File: src/rtl/cond_unit_if.sv
// Execute-stage conditional-execution bundle: decoder/ALU strobes in,
// condition result, gated strobes and architectural flags out.
interface cond_unit_if;
    logic       En;
    logic       Valid;
    logic [3:0] Cond;
    logic [3:0] ALUFlags;
    logic [1:0] FlagW;
    logic       PCS;
    logic       RegW;
    logic       MemW;
    logic       NoWrite;
    logic       CondEx;
    logic       PCSrc;
    logic       RegWrite;
    logic       MemWrite;
    logic [3:0] Flags;

    modport master (
        output En, Valid, Cond, ALUFlags, FlagW, PCS, RegW, MemW, NoWrite,
        input  CondEx, PCSrc, RegWrite, MemWrite, Flags
    );

    modport slave (
        input  En, Valid, Cond, ALUFlags, FlagW, PCS, RegW, MemW, NoWrite,
        output CondEx, PCSrc, RegWrite, MemWrite, Flags
    );
endinterface

File: src/rtl/cond_unit.sv
// Conditional-execution unit: holds NZCV, evaluates the condition field
// against it and gates PC/register/memory write strobes.
module cond_unit (
    input  logic        clk,
    input  logic        reset,
    cond_unit_if.slave  cu
);
    logic [3:0] flags_q;
    logic       n, z, c, v;
    logic       cond_ex;
    logic       pass;

    assign {n, z, c, v} = flags_q;

    always_comb begin
        cond_ex = 1'b0;
        case (cu.Cond)
            4'b0000: cond_ex = z;
            4'b0001: cond_ex = ~z;
            4'b0010: cond_ex = c;
            4'b0011: cond_ex = ~c;
            4'b0100: cond_ex = n;
            4'b0101: cond_ex = ~n;
            4'b0110: cond_ex = v;
            4'b0111: cond_ex = ~v;
            4'b1000: cond_ex = c & ~z;
            4'b1001: cond_ex = ~c | z;
            4'b1010: cond_ex = (n == v);
            4'b1011: cond_ex = (n != v);
            4'b1100: cond_ex = ~z & (n == v);
            4'b1101: cond_ex = z | (n != v);
            4'b1110: cond_ex = 1'b1;
            default: cond_ex = 1'b0;
        endcase
    end

    // An instruction in execute during a reset cycle must not commit anything.
    assign pass = cond_ex & cu.Valid & ~reset;

    always_ff @(posedge clk) begin
        if (reset) begin
            flags_q <= 4'b0000;
        end else if (cu.En && pass) begin
            if (cu.FlagW[1]) flags_q[3:2] <= cu.ALUFlags[3:2];
            if (cu.FlagW[0]) flags_q[1:0] <= cu.ALUFlags[1:0];
        end
    end

    assign cu.CondEx   = cond_ex;
    assign cu.PCSrc    = cu.PCS & pass;
    assign cu.RegWrite = cu.RegW & ~cu.NoWrite & pass;
    assign cu.MemWrite = cu.MemW & pass;
    assign cu.Flags    = flags_q;
endmodule

File: src/flat_wrapper.sv
// flat-port wrapper written by rule: the top's interface ports become plain ports
module cond_unit_flat 
  (clk, reset, cu_En, cu_Valid, cu_Cond, cu_ALUFlags, cu_FlagW, cu_PCS, cu_RegW, cu_MemW, cu_NoWrite, cu_CondEx, cu_PCSrc, cu_RegWrite, cu_MemWrite, cu_Flags);
  cond_unit_if cu_i ();
  input  logic clk;
  input  logic reset;
  input wire logic [$bits(cu_i.En)-1:0] cu_En;
  input wire logic [$bits(cu_i.Valid)-1:0] cu_Valid;
  input wire logic [$bits(cu_i.Cond)-1:0] cu_Cond;
  input wire logic [$bits(cu_i.ALUFlags)-1:0] cu_ALUFlags;
  input wire logic [$bits(cu_i.FlagW)-1:0] cu_FlagW;
  input wire logic [$bits(cu_i.PCS)-1:0] cu_PCS;
  input wire logic [$bits(cu_i.RegW)-1:0] cu_RegW;
  input wire logic [$bits(cu_i.MemW)-1:0] cu_MemW;
  input wire logic [$bits(cu_i.NoWrite)-1:0] cu_NoWrite;
  output wire logic [$bits(cu_i.CondEx)-1:0] cu_CondEx;
  output wire logic [$bits(cu_i.PCSrc)-1:0] cu_PCSrc;
  output wire logic [$bits(cu_i.RegWrite)-1:0] cu_RegWrite;
  output wire logic [$bits(cu_i.MemWrite)-1:0] cu_MemWrite;
  output wire logic [$bits(cu_i.Flags)-1:0] cu_Flags;
  assign cu_i.En = cu_En;
  assign cu_i.Valid = cu_Valid;
  assign cu_i.Cond = cu_Cond;
  assign cu_i.ALUFlags = cu_ALUFlags;
  assign cu_i.FlagW = cu_FlagW;
  assign cu_i.PCS = cu_PCS;
  assign cu_i.RegW = cu_RegW;
  assign cu_i.MemW = cu_MemW;
  assign cu_i.NoWrite = cu_NoWrite;
  assign cu_CondEx = cu_i.CondEx;
  assign cu_PCSrc = cu_i.PCSrc;
  assign cu_RegWrite = cu_i.RegWrite;
  assign cu_MemWrite = cu_i.MemWrite;
  assign cu_Flags = cu_i.Flags;
  cond_unit u_core (.clk(clk), .reset(reset), .cu(cu_i));
endmodule
File: config.mk
export PLATFORM = asap7
export DESIGN_NAME = cond_unit_flat
export DESIGN_NICKNAME = d
export VERILOG_FILES = /design/src/rtl/cond_unit_if.sv /design/src/rtl/cond_unit.sv /design/src/flat_wrapper.sv
export SDC_FILE = /design/constraint.sdc
export NUM_CORES = 1
export LEC_CHECK = 0
export ABC_AREA = 1
export BUFFER_PORTS_ARGS = -buffer_cell BUFx3_ASAP7_75t_R
export CAP_MARGIN = 15
export CORE_UTILIZATION = 49
export CORNER = TC
export CTS_BUF_LIST = BUFx4_ASAP7_75t_R BUFx8_ASAP7_75t_R
export DETAILED_ROUTE_END_ITERATION = 16
export HOLD_SLACK_MARGIN = 6.0
export PLACE_DENSITY = 0.79
export SYNTH_ARGS = -nofsm -noshare
export SYNTH_HDL_FRONTEND = slang
export SYNTH_SLANG_ARGS = --single-unit
File: constraint.sdc
# times in ps, capacitances in fF
create_clock -name clk -period 280 [get_ports clk]
set_clock_uncertainty 5 [all_clocks]
set_input_delay 56 -clock clk [delete_from_list [all_inputs] [get_ports clk]]
set_output_delay 56 -clock clk [all_outputs]
set_load 2 [all_outputs]
Word level (Yosys, flattened, before mapping)
Index checks and enable logic that the tools add are counted.

Register bits after elaboration: 4. Input port bits: 18. Word-level logic and storage cells: 39.

Bitwise operators: 16. Equal/unequal tests: 16. Mux-type cells: 1. Reduce and logical (&&, ||, !) cells: 4.

Operators by type and width (number): equality test 4 bit (second input constant) (7); equality test 4 x 3 -> 1 bit (second input constant) (4); one-hot mux 1 bit (15 select lines) (1); bitwise AND 1 bit (8); equality test 4 x 2 -> 1 bit (second input constant) (2); NOT 1 bit (6); equality test 4 x 1 -> 1 bit (second input constant) (1); logical NOT 4 bit (1); AND reduction 2 bit (2); bitwise OR 1 bit (2); equality test 1 bit (1); logical AND 1 bit (1); inequality test 1 bit (1).

Logic depth before layout (Yosys ltp)
Gate-level depths: netlist of the first run.

Word-level depth: 7. Depth in mapped cells: 12.

Worst setup path after synthesis of the first run
Ideal clock, no wire load.

Path kind: reg2out. Start point: reg u_core.flags_q[0] (netlist: u_core.cu.Flags[0]). End point: out cu_RegWrite. Required time: 219.0 ps. Cell stages (with the launch flop): 8. Arrival time: 239.6 ps. Slack: -20.6 ps. Path through: DFFHQNx1 > XNOR2x2 > OAI21x1 > NAND2x1 > INVx1 > NOR3x2 > AOI21x1 > AND3x1.

Longest elaborated chain between the ends: 6.

Ends and longest elaborated chain: start, declared (line cond_unit.sv:8) `logic [3:0] flags_q;`; start signal, assigned (line cond_unit.sv:45) `if (cu.FlagW[0]) flags_q[1:0] <= cu.ALUFlags[1:0];`; inequality test 1 bit / equality test 1 bit (equally long branches); bitwise OR 1 bit / bitwise AND 1 bit (equally long branches) (line cond_unit.sv:31, cond_unit.sv:30); one-hot mux 1 bit (15 select lines) * (line cond_unit.sv:17) `case (cu.Cond)`; bitwise AND 1 bit * (2 in a row) (line cond_unit.sv:38) `assign pass = cond_ex & cu.Valid & ~reset;`; bitwise AND 1 bit * (line cond_unit.sv:51) `assign cu.RegWrite = cu.RegW & ~cu.NoWrite & pass;`; end, declared (line flat_wrapper.sv:18) `output wire logic [$bits(cu_i.RegWrite)-1:0] cu_RegWrite;`.

Every way passes the cells marked *; elsewhere a longest branch is shown, timed or not.

Worst setup path in the final report of the first run
Start point: reg u_core.flags_q[3] (netlist: u_core.cu.Flags[3]). End point: out cu_RegWrite.

Same word-level chain as after synthesis.

==> results of run 1 <==
==> power by group <==
part	switching, uW	internal, uW	leakage, uW
clock	6.61	19.0	0.000358
sequential	0.334	17.5	0.000877
combinational	23.5	20.9	0.0164
total	30.4	57.4	0.0176
==> cell families after synthesis <==
| family | synth area share (%) |
|---|---|
| AND/OR/NAND/NOR | 47.36 |
| buffers and inverters | 16.44 |
| AO/OA/AOI/OAI | 23.56 |
| flip-flops | 9.816 |
| XOR/XNOR | 2.822 |
==> worst paths after layout <==
kind                                          from                 end  slack [ps]  cells after the start
worst max register to register  u_core.cu.Flags[3]  u_core.cu.Flags[1]           4                     10
worst min register to register  u_core.cu.Flags[1]  u_core.cu.Flags[1]          96                      4
worst min-delay path                         reset  u_core.cu.Flags[3]          23                      2
worst max-delay path            u_core.cu.Flags[3]         cu_RegWrite         -63                      8
==> metrics by stage <==
| stage | util (%) | worst slack [ps] | TNS, ps |
|---|---|---|---|
| final | 77.39 | -63.04 | -231.1 |
| after global routing | 77.39 | -71.37 | -294.8 |
| after CTS | 75.69 | -61.43 | -216.4 |
| after detailed placement | 74.31 | -28.73 | -146.1 |
| after global placement | 74.31 | -22.98 | -104.0 |
| after floorplan | - | -11.77 | -18.94 |
==> timing repair <==
item | in CTS | in global routing
resized for setup | 0 | 5
setup endpoints to repair | 4 | 8
setup buffers | 0 | 2
pin swaps | 3 | 8
==> layout by cell type (no fill, tap or decap), drive strengths merged <==
cell    count
AND2        5
AND3        1
AOI21      11
BUF        54
DFFHQN      4
INV        22
NAND2      19
NAND3       5
NOR2       15
NOR3        2
OAI21      13
XNOR2       1
XOR2        1
==> cell type report <==
class	instances	area, um^2	share of cell area (%)
inverters	22	1.225	7.095
multi-input cells	73	8.879	51.44
clock buffers	3	0.3062	1.774
well taps	34	0.9914	5.743
repair buffers	51	4.695	27.20
flip-flops and latches	4	1.166	6.757
==> routing by layer <==
metal / GRT usage, % / up-vias / share of wire (%) / wire, um
M7: 0 / - / 0 / 0
M5: 2.539 / 0 / 3.5 / 10
M1: - / 412 / - / -
M6: 0 / 0 / 0 / 0
M2: 12.42 / 532 / 36 / 101
M4: 1.630 / 18 / 3.2 / 9
M3: 17.23 / 41 / 57 / 160
==> worst max-delay path, stage by stage (launching register included) <==
cell and delay, ps:
DFFHQNx1_ASAP7_75t_R 66, XNOR2x2_ASAP7_75t_R 46, OAI21x1_ASAP7_75t_R 10, NAND2x1_ASAP7_75t_R 15
INVx2_ASAP7_75t_R 14, NOR3x2_ASAP7_75t_R 16, AOI21x1_ASAP7_75t_R 22, AND3x1_ASAP7_75t_R 29
BUFx3_ASAP7_75t_R 19
==> impl_summary.txt, run 1 <==
----------------------------------------------------
[Placed design]
  Number of instances in the placed design ... 183
  HPWL Detailed ... 231.6 um
  Cell Area, Placed ... 16.58 um^2
  Count of buffers inserted at the top-level ports ... 25
  Final weighted congestion in routability-driven placement ... 0.5120

[Synth]
  Register area share after synthesis ... 9.816%
  Yosys synthesis warning count ... 1
  Top cells by instance count after synthesis ... INVx1_ASAP7_75t_R (15), OAI21x1_ASAP7_75t_R (13), NAND2x1_ASAP7_75t_R (12)
  Post-Synthesis Net Count ... 121
  Dominant register cell in the synthesized netlist ... DFFHQNx1_ASAP7_75t_R
  Most area-hungry cell type in the Yosys netlist ... OAI21x1_ASAP7_75t_R
  Fraction of registers with async set or reset after synthesis ... 0%
  Portion of synthesized cell area occupied by the leading cell type ... 12.76%
  Synthesized area per cell ... 0.1154 um^2
  Most area-consuming cells after synthesis ... OAI21x1_ASAP7_75t_R (13%), AOI21x1_ASAP7_75t_R (11%), DFFHQNx1_ASAP7_75t_R (9.8%), NAND2x1_ASAP7_75t_R (8.8%), NAND2x2_ASAP7_75t_R (8.6%)
  Total standard cell area after synthesis ... 11.88 um^2
  Flip-flop and latch count after synthesis ... 4
  Number of cells produced by synthesis ... 103
  Count of unique library cells instantiated by Yosys ... 23
  Most used standard cell by instance count after synthesis ... INVx1_ASAP7_75t_R

[Finish]
  Cell area after layout ... 17.26 um^2
  # diodes ... 0
  Flip-flop count of the largest register after layout ... 4
  Number of nets in the final layout ... 173
  Count of filler cells inserted in the layout ... 115
  Number of standard cells in the layout, taps in and fillers out ... 187
  Proportion of layout cells with a drive suffix above 1 ... 55.56%
  Relative area change from synthesis to final layout ... 45.27%

[Timing]
  Worst hold slack across all endpoints ... 22.86 ps
  Final setup violating endpoints ... 4
  Setup repair after global routing missed its margin ... yes
  Total count of hold-check failures in the final report ... 0
  Tmin final ... 343.0 ps
  Upper clock frequency limit ... 2915 MHz
  Final Max Slew Viols ... 0
  Least-Margin Pin Slew ... 46.75 ps
  Final setup slack of the worst path ... -63.04 ps
  Max-Slew Margin vs Limit ... 85.39%
  Share of the cycle needed by the critical path after routing ... 122.5%

[Die]
  Row Count ... 17
  Area enclosed by the die boundary ... 47.94 um^2
  Total I/O pin count ... 26
  Core area ... 22.31 um^2
  Die boundary height ... 6.924 um
  Initial standard-cell utilization of the core ... 53.27%
  Horizontal extent of the die ... 6.924 um

[Global route]
  Pin count of the biggest net entering global routing ... 8
  Global route overflow ... 0
  Overall routing resource usage ... 7.094%
  Vias in the first global route ... 1019
  First-pass GRT wire length ... 439 um

[Critical path]
  Data arrival at the endpoint of the critical path ... 282 ps
  Req. time, crit path ... 219 ps
  CP startpoint kind ... flip-flop
  Maximum fanout along the worst path ... 4
  Worst Setup End Kind ... primary output
  Startpoint-to-endpoint class of the critical path ... flip-flop to primary output

[Flow run]
  # Max-Cap Violations ... 0

[Clock tree]
  CTS tree ... built
  Skew-Pair Late Insertion Delay ... 44 ps
  Clock root cell ... BUFx4_ASAP7_75t_R
  Number of buffers between clock root and the deepest sink ... 2
  Clock slew seen by the registers of the worst setup and hold paths ... 10 ps
  Maximum level of the CTS H-tree ... 1
  Number of buffers inserted during clock tree synthesis ... 3
  # clock sinks ... 4
  Total of hold buffers inserted after clock tree synthesis ... 0

[Drt]
  Detailed Routing Iterations Pass 1 ... 2
  Routed wire length ... 282 um
  Total number of vias ... 1003
  Remaining DRCs ... 0
  Final antenna-violating net count ... 0
  Post-DR vias/cell ... 5.364
  1st-iter DRT viols ... 6
  Post-detailed-route wirelength per cell ... 1.508 um

[Power and ir drop]
  Power density over the cells ... 5087 mW/mm^2
  Power Total ... 87.81 uW
  VDD IR max ... 1.734 mV
  Standby leakage power ... 0.01759 uW

[Outcome]
  Status ... finished, violations left
  Violated checks ... setup timing

[Worst hold path]
  HP Class ... input port to flip-flop

----------------------------------------------------
No activity file was read; power rests on OpenSTA's default activity.
==> run 2: changes to the inputs <==
CORE_MARGIN = 1.2   (was unset)
PLACE_DENSITY = 0.89   (was 0.79)
==> run 2 against run 1 <==
Net effect:
- the run still ends with setup timing unresolved
- combinational power is 4.5% lower
- via count fell by 0.50%
- non-clock buffer count shrank 2
- clock power is essentially flat
- worst hold slack got worse by 0.072 ps
- setup slack got worse by 2.7 ps
- core utilization decreased by 1.3 points
- critical path depth unchanged
- largest power group unchanged
- highest routed layer unchanged
==> impl_summary.txt, run 2 (synthesis results as in run 1) <==
----------------------------------------------------
[Critical path]
  Worst Setup End Kind ... primary output
  Cell breakdown of the critical path ... XNOR2x2, OAI21x1, NAND2x1, INVx2, NOR3x2, AOI21x1, AND3x1, BUFx3
  CP startpoint kind ... flip-flop
  Maximum fanout along the worst path ... 4 (unchanged)
  Slowest cell on the critical path ... DFFHQNx1_ASAP7_75t_R
  Data arrival at the endpoint of the critical path ... 285 ps (+3 ps)
  Crit path buffers/inverters ... 2 (unchanged)
  Delay of the slowest critical-path stage ... 68 ps (+2 ps)
  Reg-to-reg startpoint ... u_core.cu.Flags[3]
  Req. time, crit path ... 219 ps (about the same)
  Startpoint-to-endpoint class of the critical path ... flip-flop to primary output
  CP delay by family, top ... flip-flops
  Timing startpoint of the critical path ... u_core.cu.Flags[3]

[Timing]
  Final setup slack of the worst path ... -65.70 ps (-2.668 ps)
  Final setup violating endpoints ... 4 (unchanged)
  Total count of hold-check failures in the final report ... 0 (unchanged)
  Setup repair after global routing missed its margin ... yes
  Max-Slew Margin vs Limit ... 83.21% (-2.2 points)
  Tmin final ... 345.7 ps (+2.668 ps)
  Upper clock frequency limit ... 2893 MHz (-0.77%)
  Final Max Slew Viols ... 0 (unchanged)
  Share of the cycle needed by the critical path after routing ... 123.5% (+0.95 points)
  Least-Margin Pin Slew ... 53.73 ps (+6.983 ps)

[Global route]
  Pin count of the biggest net entering global routing ... 8 (unchanged)
  Vias in the first global route ... 1075 (+5.5%)
  First-pass GRT wire length ... 463 um (+5.5%)
  Overall routing resource usage ... 7.089% (about the same)
  Global route overflow ... 0 (unchanged)

[Finish]
  # diodes ... 0 (unchanged)
  Relative area change from synthesis to final layout ... 42.82%
  Proportion of layout cells with a drive suffix above 1 ... 54.30% (-1.3 points)
  Flip-flop count of the largest register after layout ... 4 (unchanged)
  Number of nets in the final layout ... 171 (-1.2%)
  Final core utilization ... 76.08% (-1.3 points)
  Commonest non-fill, non-tap cell in the layout ... BUFx3_ASAP7_75t_R
  Most frequent cells in the layout ... BUFx3_ASAP7_75t_R (46), INVx1_ASAP7_75t_R (14), OAI21x1_ASAP7_75t_R (13)

[Clock tree]
  CTS tree ... built
  Skew-Pair Late Insertion Delay ... 44 ps (about the same)
  Maximum level of the CTS H-tree ... 1 (unchanged)
  # clock sinks ... 4 (unchanged)
  Clock root cell ... BUFx4_ASAP7_75t_R
  Number of buffers inserted during clock tree synthesis ... 3 (unchanged)
  Clock slew seen by the registers of the worst setup and hold paths ... 10 ps (about the same)
  Number of buffers between clock root and the deepest sink ... 2 (unchanged)

[Die]
  Area enclosed by the die boundary ... 53.64 um^2 (+12%)
  Core area ... 22.31 um^2 (unchanged)
  Initial standard-cell utilization of the core ... 53.27% (unchanged)
  Horizontal extent of the die ... 7.324 um (+5.8%)
  Total I/O pin count ... 26 (unchanged)
  Row Count ... 17 (unchanged)
  Die boundary height ... 7.324 um (+5.8%)

[Drt]
  M4 wire length ... 27 um (+200%)
  Detailed Routing Iterations Pass 1 ... 2 (unchanged)
  Detailed-routing wirelength on M2 ... 86 um (-15%)
  1st-iter DRT viols ... 20 (+14)
  Post-DR vias/cell ... 5.395 (+0.58%)
  Post-detailed-route wirelength per cell ... 1.470 um (-2.5%)
  Total number of vias ... 998 (-0.50%)
  Final antenna-violating net count ... 0 (unchanged)
  Routed length on M3 ... 144 um (-10%)
  Remaining DRCs ... 0 (unchanged)
  Routed wire length ... 272 um (-3.5%)

[Placed design]
  Pre-CTS setup slack ... -27.46 ps (+1.263 ps)
  Final weighted congestion in routability-driven placement ... 0.4874 (-4.8%)
  HPWL Detailed ... 213.5 um (-7.8%)
  Count of buffers inserted at the top-level ports ... 25 (unchanged)

[Power and ir drop]
  Power density over the cells ... 5072 mW/mm^2 (-0.29%)
  VDD IR max ... 1.810 mV (+4.4%)
  Standby leakage power ... 0.01702 uW (-3.2%)

[Worst hold path]
  Start point of the worst hold path ... reset
  HP Class ... input port to flip-flop

[Outcome]
  Status ... finished, violations left
  Violated checks ... setup timing

[Flow run]
  # Max-Cap Violations ... 0 (unchanged)

----------------------------------------------------
-- run 2: per-stage QoR --
stage / cell area [um^2] / hold WS (ps) / cells / TNS [ps] / total power [uW]
after floorplan: 11.90 / 62.77 / 103 / -18.94 / 45.51
after global placement: 16.49 / 69.03 / 182 / -99.67 / 58.95
after detailed placement: 16.49 / 68.99 / 182 / -129.2 / 59.68
after CTS: 17.03 / 22.12 / 187 / -230.1 / 86.03
after global routing: 16.97 / 23.40 / 185 / -288.2 / 89.30
final: 16.97 / 22.78 / 185 / -231.2 / 86.08
-- run 2: power by group --
part	total [uW]	switching, uW	internal (uW)
combinational	42.4	22.6	19.8
sequential	17.9	0.371	17.5
clock	25.8	6.77	19.0
total	86.1	29.7	56.3
-- run 2: worst register-to-register path: stages (launching register included) --
cell and delay, ps:
DFFHQNx1_ASAP7_75t_R 66, XNOR2x2_ASAP7_75t_R 41, OAI21x1_ASAP7_75t_R 13, NAND2x1_ASAP7_75t_R 21
INVx2_ASAP7_75t_R 15, NOR3x2_ASAP7_75t_R 15, AOI21x1_ASAP7_75t_R 17, BUFx3_ASAP7_75t_R 24
NAND2x2_ASAP7_75t_R 21, OAI21x1_ASAP7_75t_R 15, AOI21x1_ASAP7_75t_R 13
-- run 2: layout make-up --
| class | instances | area (um^2) |
|---|---|---|
| fill | 85 | 5.336 |
| multi-input combinational | 73 | 8.821 |
| clock buffer | 3 | 0.3062 |
| timing repair buffer | 49 | 4.461 |
| sequential | 4 | 1.166 |
| inverter | 22 | 1.225 |
| tap | 34 | 0.9914 |
-- run 2: timing repair --
item,CTS,global route
setup endpoints to repair,4,8
gates cloned,0,0
hold buffers,0,0
setup buffers,2,0
pin swaps,4,12
gates resized for setup,1,2
hold endpoints to repair,0,0
-- run 2: path summary, 6_finish.rpt --
check                                           to  slack, ps  depth (start not counted)
worst min register to register  u_core.cu.Flags[1]         96                          4
worst min-delay path            u_core.cu.Flags[3]         23                          2
worst max-delay path                   cu_RegWrite        -66                          8
worst max register to register  u_core.cu.Flags[0]          1                         10
-- run 2: per-layer routing --
| layer | GRT usage (%) | part of all wire, % | vias to the layer above |
|---|---|---|---|
| M3 | 16.38 | 53 | 51 |
| M1 | - | - | 408 |
| M4 | 2.735 | 9.9 | 14 |
| M7 | 0 | 0 | - |
| M5 | 3.055 | 5.1 | 0 |
| M6 | 0 | 0 | 0 |
| M2 | 12.11 | 32 | 525 |
